**config.mk**
```make
export PLATFORM = ihp-sg13g2
export DESIGN_NAME = countdown_timer_flat
export DESIGN_NICKNAME = d
export VERILOG_FILES = /design/src/rtl/countdown_timer_pkg.sv /design/src/rtl/countdown_timer_if.sv /design/src/rtl/countdown_timer_tick_prescaler.sv /design/src/rtl/countdown_timer.sv /design/src/flat_wrapper.sv
export SDC_FILE = /design/constraint.sdc
export NUM_CORES = 1
export LEC_CHECK = 0
export BUFFER_PORTS_ARGS = -buffer_cell sg13g2_buf_2
export CAP_MARGIN = 15
export CORE_MARGIN = 20
export CORE_UTILIZATION = 40
export CTS_BUF_LIST = sg13g2_buf_4 sg13g2_buf_8
export CTS_CLUSTER_SIZE = 6
export DETAILED_ROUTE_END_ITERATION = 10
export SETUP_SLACK_MARGIN = 0.5
export SLEW_MARGIN = 10
export SYNTH_ARGS = -nofsm -noshare
export SYNTH_HDL_FRONTEND = slang
export SYNTH_SLANG_ARGS = --single-unit
export TNS_END_PERCENT = 100
```
**constraint.sdc**
```tcl
create_clock -name clk -period 2.75 [get_ports clk]
set_clock_uncertainty 0.15 [all_clocks]
set_input_delay 0.275 -clock clk [delete_from_list [all_inputs] [get_ports clk]]
set_output_delay 0.275 -clock clk [all_outputs]
set_load 0.01 [all_outputs]
```
**src/rtl/countdown_timer_pkg.sv**
```systemverilog
// Shared definitions for the countdown timer and its neighbours in the ALU
// control path.
//   state_t    : FSM encoding (IDLE / RUN / PAUSE)
//   CNT_W      : default count width, kept equal to Counter's width
//   PRESCALE_W : default prescale field width
package countdown_timer_pkg;

  typedef enum logic [1:0] {
    ST_IDLE  = 2'd0,
    ST_RUN   = 2'd1,
    ST_PAUSE = 2'd2
  } state_t;

  localparam int CNT_W      = 3;
  localparam int PRESCALE_W = 4;

endpackage : countdown_timer_pkg

```
**src/rtl/countdown_timer_if.sv**
```systemverilog
// Control/status bundle of the countdown timer.
//   master : load, load_value, prescale, start, pause, stop, auto_reload out;
//            count, busy, done in
//   slave  : the timer side (directions reversed)
interface countdown_timer_if #(
  parameter int WIDTH      = countdown_timer_pkg::CNT_W,
  parameter int PRESCALE_W = countdown_timer_pkg::PRESCALE_W
);

  logic                  load;
  logic [WIDTH-1:0]      load_value;
  logic [PRESCALE_W-1:0] prescale;
  logic                  start;
  logic                  pause;
  logic                  stop;
  logic                  auto_reload;
  logic [WIDTH-1:0]      count;
  logic                  busy;
  logic                  done;

  modport master (
    output load, load_value, prescale, start, pause, stop, auto_reload,
    input  count, busy, done
  );

  modport slave (
    input  load, load_value, prescale, start, pause, stop, auto_reload,
    output count, busy, done
  );

endinterface : countdown_timer_if

```
**src/rtl/countdown_timer_tick_prescaler.sv**
```systemverilog
// Divides the clock into decrement ticks for the countdown timer.
//   clk, resetn : clock, synchronous active-low reset
//   enable      : advance the phase counter this cycle
//   clear       : force the phase counter to 0 (takes precedence over enable)
//   prescale    : tick period minus one, sampled live
//   tick        : high in the cycle where pc == prescale and enable is set
//   pc          : current phase counter
module tick_prescaler #(
  parameter int PRESCALE_W = countdown_timer_pkg::PRESCALE_W
) (
  input  logic                  clk,
  input  logic                  resetn,
  input  logic                  enable,
  input  logic                  clear,
  input  logic [PRESCALE_W-1:0] prescale,
  output logic                  tick,
  output logic [PRESCALE_W-1:0] pc
);

  // Equality compare: if prescale is lowered below pc mid-run, pc simply
  // wraps through 2^PRESCALE_W before matching again.
  assign tick = enable && (pc == prescale);

  always_ff @(posedge clk) begin
    if (!resetn) begin
      pc <= '0;
    end else if (clear) begin
      pc <= '0;
    end else if (enable) begin
      if (tick) pc <= '0;
      else      pc <= pc + PRESCALE_W'(1);
    end
  end

endmodule : tick_prescaler

```
**src/rtl/countdown_timer.sv**
```systemverilog
// Loadable down-counter used as a sequencing/timeout source next to Counter.
// Counts a preset value down at a programmable rate and pulses done for one
// cycle on expiry; optionally reloads and keeps running.
//   clk, resetn : clock, synchronous active-low reset
//   bus (slave) : load/load_value/prescale/start/pause/stop/auto_reload in,
//                 count/busy/done out (all outputs registered)
module countdown_timer #(
  parameter int WIDTH      = countdown_timer_pkg::CNT_W,
  parameter int PRESCALE_W = countdown_timer_pkg::PRESCALE_W
) (
  input  logic               clk,
  input  logic               resetn,
  countdown_timer_if.slave   bus
);

  import countdown_timer_pkg::*;

  state_t                state;
  logic [WIDTH-1:0]      count_q;
  logic [WIDTH-1:0]      reload_q;
  logic                  busy_q;
  logic                  done_q;

  logic [WIDTH-1:0]      eff_count;
  logic                  start_run;
  logic                  advance;
  logic                  tick;
  // Prescaler phase; not needed by the FSM, kept visible for debug.
  logic [PRESCALE_W-1:0] pc_unused;

  // Load and start in the same cycle start from the freshly loaded value.
  assign eff_count = bus.load ? bus.load_value : count_q;
  assign start_run = (state == ST_IDLE) && bus.start && (eff_count != '0);

  // Prescaler only moves when the timer is (or is returning to) running.
  // Leaving PAUSE counts as a running cycle so pause costs exactly the
  // number of cycles pause was held.
  assign advance = ((state == ST_RUN) || (state == ST_PAUSE)) &&
                   !bus.stop && !bus.pause;

  tick_prescaler #(
    .PRESCALE_W (PRESCALE_W)
  ) u_pre (
    .clk      (clk),
    .resetn   (resetn),
    .enable   (advance),
    .clear    (start_run),
    .prescale (bus.prescale),
    .tick     (tick),
    .pc       (pc_unused)
  );

  always_ff @(posedge clk) begin
    if (!resetn) begin
      state    <= ST_IDLE;
      count_q  <= '0;
      reload_q <= '0;
      busy_q   <= 1'b0;
      done_q   <= 1'b0;
    end else begin
      done_q <= 1'b0;
      case (state)
        ST_IDLE: begin
          if (bus.load) begin
            count_q  <= bus.load_value;
            reload_q <= bus.load_value;
          end
          if (bus.start) begin
            if (eff_count != '0) begin
              state  <= ST_RUN;
              busy_q <= 1'b1;
            end else begin
              // Starting from zero expires immediately without running.
              done_q <= 1'b1;
            end
          end
        end

        ST_RUN, ST_PAUSE: begin
          if (bus.stop) begin
            state  <= ST_IDLE;
            busy_q <= 1'b0;
          end else if (bus.pause) begin
            state <= ST_PAUSE;
          end else begin
            state <= ST_RUN;
            if (tick) begin
              if (count_q > WIDTH'(1)) begin
                count_q <= count_q - WIDTH'(1);
              end else if (count_q == WIDTH'(1)) begin
                done_q <= 1'b1;
                if (bus.auto_reload) begin
                  count_q <= reload_q;
                end else begin
                  count_q <= '0;
                  state   <= ST_IDLE;
                  busy_q  <= 1'b0;
                end
              end
            end
          end
        end

        default: begin
          state  <= ST_IDLE;
          busy_q <= 1'b0;
        end
      endcase
    end
  end

  assign bus.count = count_q;
  assign bus.busy  = busy_q;
  assign bus.done  = done_q;

endmodule : countdown_timer

```
**src/flat_wrapper.sv**
```systemverilog
// flat-port wrapper written by rule: the top's interface ports become plain ports
module countdown_timer_flat import countdown_timer_pkg::*;
#(
  parameter int WIDTH      = countdown_timer_pkg::CNT_W,
  parameter int PRESCALE_W = countdown_timer_pkg::PRESCALE_W
)
  (clk, resetn, bus_load, bus_load_value, bus_prescale, bus_start, bus_pause, bus_stop, bus_auto_reload, bus_count, bus_busy, bus_done);
  countdown_timer_if #(.WIDTH(WIDTH), .PRESCALE_W(PRESCALE_W)) bus_i ();
  input  logic clk;
  input  logic resetn;
  input wire logic [$bits(bus_i.load)-1:0] bus_load;
  input wire logic [$bits(bus_i.load_value)-1:0] bus_load_value;
  input wire logic [$bits(bus_i.prescale)-1:0] bus_prescale;
  input wire logic [$bits(bus_i.start)-1:0] bus_start;
  input wire logic [$bits(bus_i.pause)-1:0] bus_pause;
  input wire logic [$bits(bus_i.stop)-1:0] bus_stop;
  input wire logic [$bits(bus_i.auto_reload)-1:0] bus_auto_reload;
  output wire logic [$bits(bus_i.count)-1:0] bus_count;
  output wire logic [$bits(bus_i.busy)-1:0] bus_busy;
  output wire logic [$bits(bus_i.done)-1:0] bus_done;
  assign bus_i.load = bus_load;
  assign bus_i.load_value = bus_load_value;
  assign bus_i.prescale = bus_prescale;
  assign bus_i.start = bus_start;
  assign bus_i.pause = bus_pause;
  assign bus_i.stop = bus_stop;
  assign bus_i.auto_reload = bus_auto_reload;
  assign bus_count = bus_i.count;
  assign bus_busy = bus_i.busy;
  assign bus_done = bus_i.done;
  countdown_timer #(.WIDTH(WIDTH), .PRESCALE_W(PRESCALE_W)) u_core (.clk(clk), .resetn(resetn), .bus(bus_i));
endmodule
```
==> results.ini, run 1 <==
[outcome]
status=finished, final reports clean

[critical_path]
reg2reg_depth=5
cp_top_family=simple AND/OR/NAND/NOR gates
critPathRequiredTime_ps=2650
r2r-end=u_core.bus.count[0]$_SDFFE_PN0P_
rr_startpoint=u_core.u_pre.pc[0]$_SDFFE_PP0P_
end_kind=flip-flop
crit_chain=xnor2_1 > nand4_1 > o21ai_1 > nand4_1 > o21ai_1
critPathMaxFanout=5
critPathLaunchType=flip-flop
rrSetupSlack_ps=1360
slowest_stage=o21ai_1
crit_buf_inv=0
worstSetupEndpoint=u_core.bus.count[0]$_SDFFE_PN0P_
startpoint=u_core.u_pre.pc[0]$_SDFFE_PP0P_
critPathMaxStageDelay_ps=280
crit_arrival_ps=1290
critical_path_class=flip-flop to flip-flop
cp.depth=5

[cts]
cts_root_buf=buf_4
hold_buffers=0
postCtsSetupBuffers=0
cts_tree=done
cts-buffers-inserted=3
clock_path_buffers=2
cts.sinks=14
h-tree-depth=1
clk_latency_ps=180
clkTransAtPathRegs_ps=50
cts_resized=0

[grt]
grt_first_pass_wirelength_um=4590
grt_use_metal2_pct=9.37
grt_max_degree=9
grt_use_metal3_pct=6.70
grt_pass1_vias=805
busiest_layer=Metal2
grtUsagemetal4_pct=0
grt_overflow_total=0
antenna_found_initial=0
track_usage_pct=3.94

[yosys]
yosysTopAreaCell=dfrbpq_1
syn_area_mm2=0.00156
yosys_warnings=1
ys_seq_area_share_pct=43.9
synth.avg_cell_area_um2=15.5
synthFlopType=dfrbpq_1
synth_cell_type_count=24
yosys-top-cells-area=dfrbpq_1 (44%), nand2_1 (6.0%), mux2_1 (5.8%)
postSynthRegisterBits=14
syn_inst=101
yosysTopAreaCellShare_pct=43.9

[power_and_ir_drop]
powerDensity_mw_per_mm2=241
leakage_nw=109
clkPwrFrac_pct=18.6
ir_drop_mv=1.35
seqPwrFrac_pct=66.3
p_switching_mw=0.0871
cell_internal_pwr_mw=0.362
p_comb_share_pct=15.1
p_sw_share_pct=19.4
finalPower_mw=0.449

[final_layout]
final_cell_mix=buf_2 (18), dfrbpq_1 (14), tiehi (14), nand2_1 (13), o21ai_1 (9)
multiInputGateArea_um2=844
diodes=0
final_common_cell=buf_2
layoutNonFillerInstCount=135
nNetsFinal=151
synthToLayoutAreaGrowth_pct=19.3
ff_latch_area_um2=686
drive_above_1_share_pct=15.6
nFillCells=216

[timing]
hold_ws_ps=112
slew_violations=0
fanout_violations=0
relSlewSlack_pct=89.7
finalHoldViolations=0
setup_viol=0
final.setup.tns_ps=0
post-route-min-period_ps=1390
rsz0062_at_grt=false
worst_pin_slew_ps=259
fin_crit_sh_pct=50.6
fin_ws_ps=1360
fmaxAchievable_ghz=0.719

[floorplan]
core_area_mm2=0.00351
taps=0
io_pins=19
fp.dieW_um=102
dieArea_mm2=0.0105
start_util_pct=44.5
die-height_um=102
core.rowCount=15

[route]
routedWlPerCell_um=20.5
postRouteAntennaNets=0
drt_iter0_drc=47
route.detailed.drc=0
avgViaCountPerCell=5.48
vias=740
drtPass1Iterations=2
drt_wl_total_um=2760

[place]
io_buffers=18
post-place-ws_ps=1310
placed_cells=132
dp_hpwl_um=2190
gp_congestion=0.511

[run]
drv_cap=0

[hold_path]
min_path_type=primary input to flip-flop

power groups by stage:
stage / Combinational [mW] / Clock [mW] / Sequential, mW
5_1_grt: 0.0761 / 0.0924 / 0.299
3_5_place_dp: 0.0673 / 0 / 0.302
3_3_place_gp: 0.0672 / 0 / 0.302
6_report: 0.0677 / 0.0835 / 0.298
2_1_floorplan: 0.0435 / 0 / 0.301
4_1_cts: 0.0677 / 0.0865 / 0.298
registers in the layout (all words and copies together) (netlist names):
name and flops:
u_core.bus.done 1, u_core.bus.count 3, u_core.state 2, u_core.bus.busy 1, u_core.u_pre.pc 4, u_core.reload_q 3
per-layer routing:
metal | wire length [um] | vias to the layer above | part of all wire [%]
Metal2 | 1380 | 324 | 50
Metal5 | 0 | - | 0
Metal3 | 1360 | 2 | 49
Metal1 | - | 414 | -
Metal4 | 21 | 0 | 0.76
worst min path at each step:
stage                                       startpoint                            to  cells past startpoint
after CTS                                    bus_pause  u_core.state[1]$_SDFFE_PN0P_                      2
after floorplan           u_core.bus.busy$_SDFFE_PN0P_  u_core.bus.busy$_SDFFE_PN0P_                      2
after global placement    u_core.bus.busy$_SDFFE_PN0P_  u_core.bus.busy$_SDFFE_PN0P_                      2
after detailed placement  u_core.bus.busy$_SDFFE_PN0P_  u_core.bus.busy$_SDFFE_PN0P_                      2
after global routing                         bus_pause  u_core.state[1]$_SDFFE_PN0P_                      2
final                                        bus_pause  u_core.state[1]$_SDFFE_PN0P_                      2
final cells by class:
class	count	area share, %
multi-input combinational	82	45.3
sequential	14	36.8
timing repair buffer	20	9.54
tie	14	5.45
clock buffer	3	2.34
inverter	2	0.584
worst reg2reg max path: stages (launching register included):
cell and delay, ps:
dfrbpq_1 250, xnor2_1 130, nand4_1 240, o21ai_1 280, nand4_1 160, o21ai_1 60
cells in the mapped netlist (3+ instances only):
| cell type | count |
|---|---|
| o21ai_1 | 9 |
| nor2_1 | 8 |
| and2_1 | 6 |
| or2_1 | 3 |
| dfrbpq_1 | 14 |
| xnor2_1 | 6 |
| nand4_1 | 3 |
| nor3_1 | 3 |
| mux2_1 | 5 |
| xor2_1 | 4 |
| nand3_1 | 7 |
| a21o_1 | 4 |
| nand2_1 | 13 |
cell families (layout without fill, tap and decap cells):
logic type	count (synthesis)	count (layout)	synth area share [%]
flops	14	14	43.9
simple gates	51	51	28.6
compound gates	16	16	10.3
other cells	1	14	0.465
buf+inv	4	25	1.63
mux	5	5	5.81
xor+xnor	10	10	9.29
stage by stage:
stage	area (um2)	util [%]
global route	1860	53.1
floorplan	1660	-
CTS	1860	53.1
finish	1860	53.1
global placement	1820	51.8
detailed placement	1820	51.8
No activity file was read; power rests on OpenSTA's default activity.
==> run 2, diff against run 1 <==
ABC_AREA = 1   (was not set)
clock period = 1.3 ns   (was 2.75 ns; I/O delays follow)
==> run 2 against run 1 <==
Net effect:
- count of clock-buffer cells in the layout did not move
- largest cell class unchanged
- synthesized area rose by 0.46%
- the flow now finishes with violations (hold timing)
- maximum frequency rose by 17%
- clock power rose by 110%
- total power rose by 130%
- final cell count rose by 24%
==> results.ini, run 2 <==
[floorplan]
start_util_pct=44.4
taps=0
die-height_um=103
fp.dieW_um=103
dieArea_mm2=0.0105
core_area_mm2=0.00354
core.rowCount=15
io_pins=19

[yosys]
yosys-top-cells-area=dfrbpq_1 (44%), nand2_1 (7.9%), nor2_1 (6.5%)
postSynthRegisterBits=14
syn_area_mm2=0.00157
syn_inst=116
yosys_warnings=1
yosysTopAreaCell=dfrbpq_1
yosysTopAreaCellShare_pct=43.7
synth.avg_cell_area_um2=13.5
yosysMostFrequentCell=nand2_1
synthTopCellsByCount=nand2_1 (17), inv_1 (15), dfrbpq_1 (14), nor2_1 (14), a21oi_1 (11)
ys_seq_area_share_pct=43.7
synth_cell_type_count=20
synthFlopType=dfrbpq_1

[timing]
setup_viol=0
final.setup.tns_ps=0
post-route-min-period_ps=1190
fin_crit_sh_pct=91.8
rsz0062_at_grt=true
slew_violations=0
fin_ws_ps=106
worst_pin_slew_ps=192
fanout_violations=0
relSlewSlack_pct=92.4
fmaxAchievable_ghz=0.838
hold_ws_ps=-22.6
finalHoldViolations=1

[cts]
clk_latency_ps=180
cts_tree=done
cts_root_buf=buf_4
cts-buffers-inserted=3
cts.sinks=14
clock_path_buffers=2
clkTransAtPathRegs_ps=50
h-tree-depth=1

[critical_path]
slowest_stage=dfrbpq_2
worstSetupEndpoint=u_core.bus.busy$_SDFFE_PN0P_
critPathMaxFanout=5
end_kind=flip-flop
critPathLaunchType=flip-flop
rrSetupSlack_ps=110
crit_chain=xnor2_1 > nor3_2 > nand4_1 > nand2_1 > nand2_2 > nand2b_2 > nor2b_2
critPathRequiredTime_ps=1220
reg2reg_depth=7
r2r-end=u_core.bus.busy$_SDFFE_PN0P_
rr_startpoint=u_core.state[1]$_SDFFE_PN0P_
crit_arrival_ps=1110
startpoint=u_core.state[1]$_SDFFE_PN0P_
critPathMaxStageDelay_ps=200
critical_path_class=flip-flop to flip-flop

[outcome]
violations=hold timing
status=finished with violations

[final_layout]
utilization_pct=59.8
top_register=u_core.u_pre.pc
final_cell_mix=buf_2 (20), tiehi (14), inv_1 (13), buf_1 (13), nand2_1 (12)
drive_above_1_share_pct=35.1
nNetsFinal=184
diodes=0
final_common_cell=buf_2
synthToLayoutAreaGrowth_pct=34.9
largest_register_ffs=4
final_cell_area_mm2=0.00212

[route]
postRouteAntennaNets=0
drt_iter0_drc=78
drtPass1Iterations=4
routedWlPerCell_um=18.2
avgViaCountPerCell=5.12
drt_wl_total_um=3060
route.detailed.drc=0
vias=860

[place]
gp_congestion=0.473
place_area_mm2=0.00185
io_buffers=18
dp_hpwl_um=2410
post-place-ws_ps=60.5

[grt]
grt_first_pass_wirelength_um=4830
track_usage_pct=4.08
grt_max_degree=8
grt_overflow_total=0
antenna_found_initial=0
grt_pass1_vias=839

[power_and_ir_drop]
finalPower_mw=1.04
ir_drop_mv=5.03
powerDensity_mw_per_mm2=493
leakage_nw=97.1

[run]
drv_cap=0

[hold_path]
min_path_type=primary input to flip-flop

-- run 2: metal layers --
layer	wire (um)	vias up	global-route usage, %
Metal1	-	474	-
Metal2	1640	357	10.5
Metal3	1280	29	6.20
Metal4	137	0	0.183
Metal5	0	-	0
-- run 2: how the worst min path moves through the flow --
stage	cells after the start	from	slack (ps)	end
global placement	2	u_core.reload_q[0]$_SDFFE_PN0P_	140	u_core.reload_q[0]$_SDFFE_PN0P_
finish	3	bus_pause	-20	u_core.state[1]$_SDFFE_PN0P_
detailed placement	2	u_core.reload_q[2]$_SDFFE_PN0P_	140	u_core.reload_q[2]$_SDFFE_PN0P_
floorplan	2	resetn	70	u_core.reload_q[0]$_SDFFE_PN0P_
CTS	3	bus_pause	-30	u_core.state[1]$_SDFFE_PN0P_
global route	3	bus_pause	-30	u_core.state[1]$_SDFFE_PN0P_
-- run 2: timing repair --
action                                  4_1_cts  5_1_grt
gates resized for setup                       8       16
pin swaps                                     9       10
setup buffers                                10        5
hold endpoints to repair                      1        1
gates cloned                                  0        0
endpoints found under the setup margin       17       15
-- run 2: critical path, delay by kind of cell, from the launching register on --
family,cells,cell delay (ps)
xor gates and xnor gates,1,120
and+or+nand+nor,6,620
DFF,1,200
-- run 2: logic make-up after synthesis --
kind of cell | after synthesis | share of synthesized area (%)
DFF | 14 | 43.7
AOI/OAI and AO/OA | 24 | 14.2
xor gates and xnor gates | 5 | 4.62
buffers and inverters | 17 | 6.13
and+or+nand+nor | 55 | 30.9
other | 1 | 0.462
-- run 2: final cells by class --
class / instances / area, um2
clock buffers: 3 / 43.5
flip-flops and latches: 14 / 695
tie cells: 14 / 102
repair buffers: 36 / 337
fillers: 208 / 1420
multi-input cells: 84 / 840
inverters: 17 / 99.8
-- run 2: metrics by stage --
stage	hold slack, ps	cells
final	-22.6	168
after global routing	-30.5	168
after CTS	-27.4	163
after global placement	139	150
after floorplan	67.1	129
after detailed placement	145	150
-- run 2: power by group --
group	internal [mW]	switching [mW]
registers	0.625	0.0143
clock network	0.0854	0.0931
logic	0.106	0.121
==> run 3, diff against run 2 <==
==> constraint.sdc (replaced) <==
create_clock -name clk -period 1.3 [get_ports clk]
set_clock_uncertainty 0.15 [all_clocks]
set_input_delay 0.065 -clock clk [delete_from_list [all_inputs] [get_ports clk]]
set_output_delay 0.065 -clock clk [all_outputs]
set_load 0.01 [all_outputs]
==> run 3 against run 2 <==
Net effect:
- the run still ends with hold timing unresolved
- sequential cell count is the same
- clock power shrank 2%
- maximum frequency shrank 4.2%
- largest cell class unchanged
==> results.ini, run 3 (synthesis results as in run 2) <==
[floorplan]
start_util_pct=44.4
dieArea_mm2=0.0105
io_pins=19
core.rowCount=15
taps=0
fp.dieW_um=103
die-height_um=103
core_area_mm2=0.00354

[final_layout]
nNetsFinal=188
drive_above_1_share_pct=36.6
synthToLayoutAreaGrowth_pct=38.0
layoutNonFillerInstCount=172
top_register=u_core.u_pre.pc
utilization_pct=61.2
largest_register_ffs=4
final_common_cell=buf_2
final_cell_area_mm2=0.00217
diodes=0
final_cell_mix=buf_2 (21), buf_1 (16), tiehi (14), inv_1 (12), nand2_1 (11)

[critical_path]
crit_arrival_ps=1160
critPathLaunchType=flip-flop
crit_buf_inv=1
cp_top_family=simple AND/OR/NAND/NOR gates
critPathMaxFanout=4
critPathRequiredTime_ps=1210
crit_chain=xnor2_1 > nor3_2 > buf_1 > nand4_1 > nand2_1 > nand2_2 > nand2b_2 > nor2b_2
critical_path_class=flip-flop to flip-flop
critPathMaxStageDelay_ps=190
slowest_stage=dfrbpq_2
end_kind=flip-flop

[place]
io_buffers=18
placed_cells=150
gp_congestion=0.473
place_area_mm2=0.00185
dp_hpwl_um=2390

[timing]
setup_viol=0
relSlewSlack_pct=91.9
fin_crit_sh_pct=95.9
fmaxAchievable_ghz=0.802
rsz0062_at_grt=true
slew_violations=0
hold_ws_ps=-100
fanout_violations=0
post-route-min-period_ps=1250
finalHoldViolations=5
worst_pin_slew_ps=202

[power_and_ir_drop]
cell_internal_pwr_mw=0.816
p_comb_share_pct=22.0
clkPwrFrac_pct=16.8
powerDensity_mw_per_mm2=483
seqPwrFrac_pct=61.2
ir_drop_mv=5.39
finalPower_mw=1.05
leakage_nw=97.0
p_switching_mw=0.229
p_sw_share_pct=21.9

[cts]
clk_latency_ps=180
cts-buffers-inserted=3
cts_tree=done
clock_path_buffers=2
clkTransAtPathRegs_ps=50
cts_root_buf=buf_4
cts.sinks=14
h-tree-depth=1

[route]
drt_iter0_drc=73
avgViaCountPerCell=5.22
drt_wl_total_um=3250
routedWlPerCell_um=18.9
postRouteAntennaNets=0
vias=897
drtPass1Iterations=4
route.detailed.drc=0

[grt]
grt_pass1_vias=879
grt_overflow_total=0
antenna_found_initial=0
track_usage_pct=4.31
grt_max_degree=8
grt_first_pass_wirelength_um=5090

[run]
drv_cap=0

[outcome]
violations=hold timing
status=finished with violations

[hold_path]
min_path_type=primary input to flip-flop

## run 3: cell count changes in the layout (fill, tap and decap cells not counted), sizes merged
cell / previous run / this run
buf: 39 / 43
## run 3: power groups by stage
stage          registers (mW)  clock network [mW]  logic (mW)
6_report                0.640               0.175       0.230
5_1_grt                 0.642               0.198       0.254
4_1_cts                 0.636               0.185       0.195
3_5_place_dp            0.643                   0       0.177
3_3_place_gp            0.642                   0       0.175
2_1_floorplan           0.644                   0       0.113
## run 3: tightest hold or removal path, cell delays in order
cell,delay [ps]
buf_2,70
nand2_2,40
nor2_1,30
## run 3: stage by stage
| stage | hold slack, ps | worst slack (ps) | TNS (ps) |
|---|---|---|---|
| after detailed placement | 93.5 | 92.9 | 0 |
| after floorplan | 2.07 | 135 | 0 |
| final | -100 | 53.3 | 0 |
| after global placement | 98.3 | 91.2 | 0 |
| after CTS | -111 | 86.9 | 0 |
| after global routing | -110 | -33.4 | -33.4 |
## run 3: repair_timing
item                                    in CTS  in global routing
gates resized for setup                     11                 19
hold endpoints to repair                     6                  5
pin swaps                                    7                 15
endpoints found under the setup margin      15                 15
setup buffers                               11                  8
## run 3: worst paths after layout
check / from / end / slack, ps / depth (start not counted)
hold / removal: bus_pause / u_core.state[1]$_SDFFE_PN0P_ / -100 / 3
setup / recovery: u_core.state[1]$_SDFFE_PN0P_ / u_core.bus.busy$_SDFFE_PN0P_ / 50 / 8
setup reg to reg: u_core.state[1]$_SDFFE_PN0P_ / u_core.bus.busy$_SDFFE_PN0P_ / 50 / 8
hold reg to reg: u_core.reload_q[2]$_SDFFE_PN0P_ / u_core.reload_q[2]$_SDFFE_PN0P_ / 150 / 2
## run 3: area by class of cell
cell class,instances,area (um2)
Fill cell,186,1370
Multi-Input combinational cell,84,853
Sequential cell,14,695
Inverter,17,105
Tie cell,14,102
Timing Repair Buffer,40,368
Clock buffer,3,43.5
## run 3: metal layers
metal   up-vias  wire, um  track usage (%)
Metal1      483         -                -
Metal2      373      1750             11.4
Metal3       41      1270             6.33
Metal4        0       231            0.183
Metal5        -         0                0
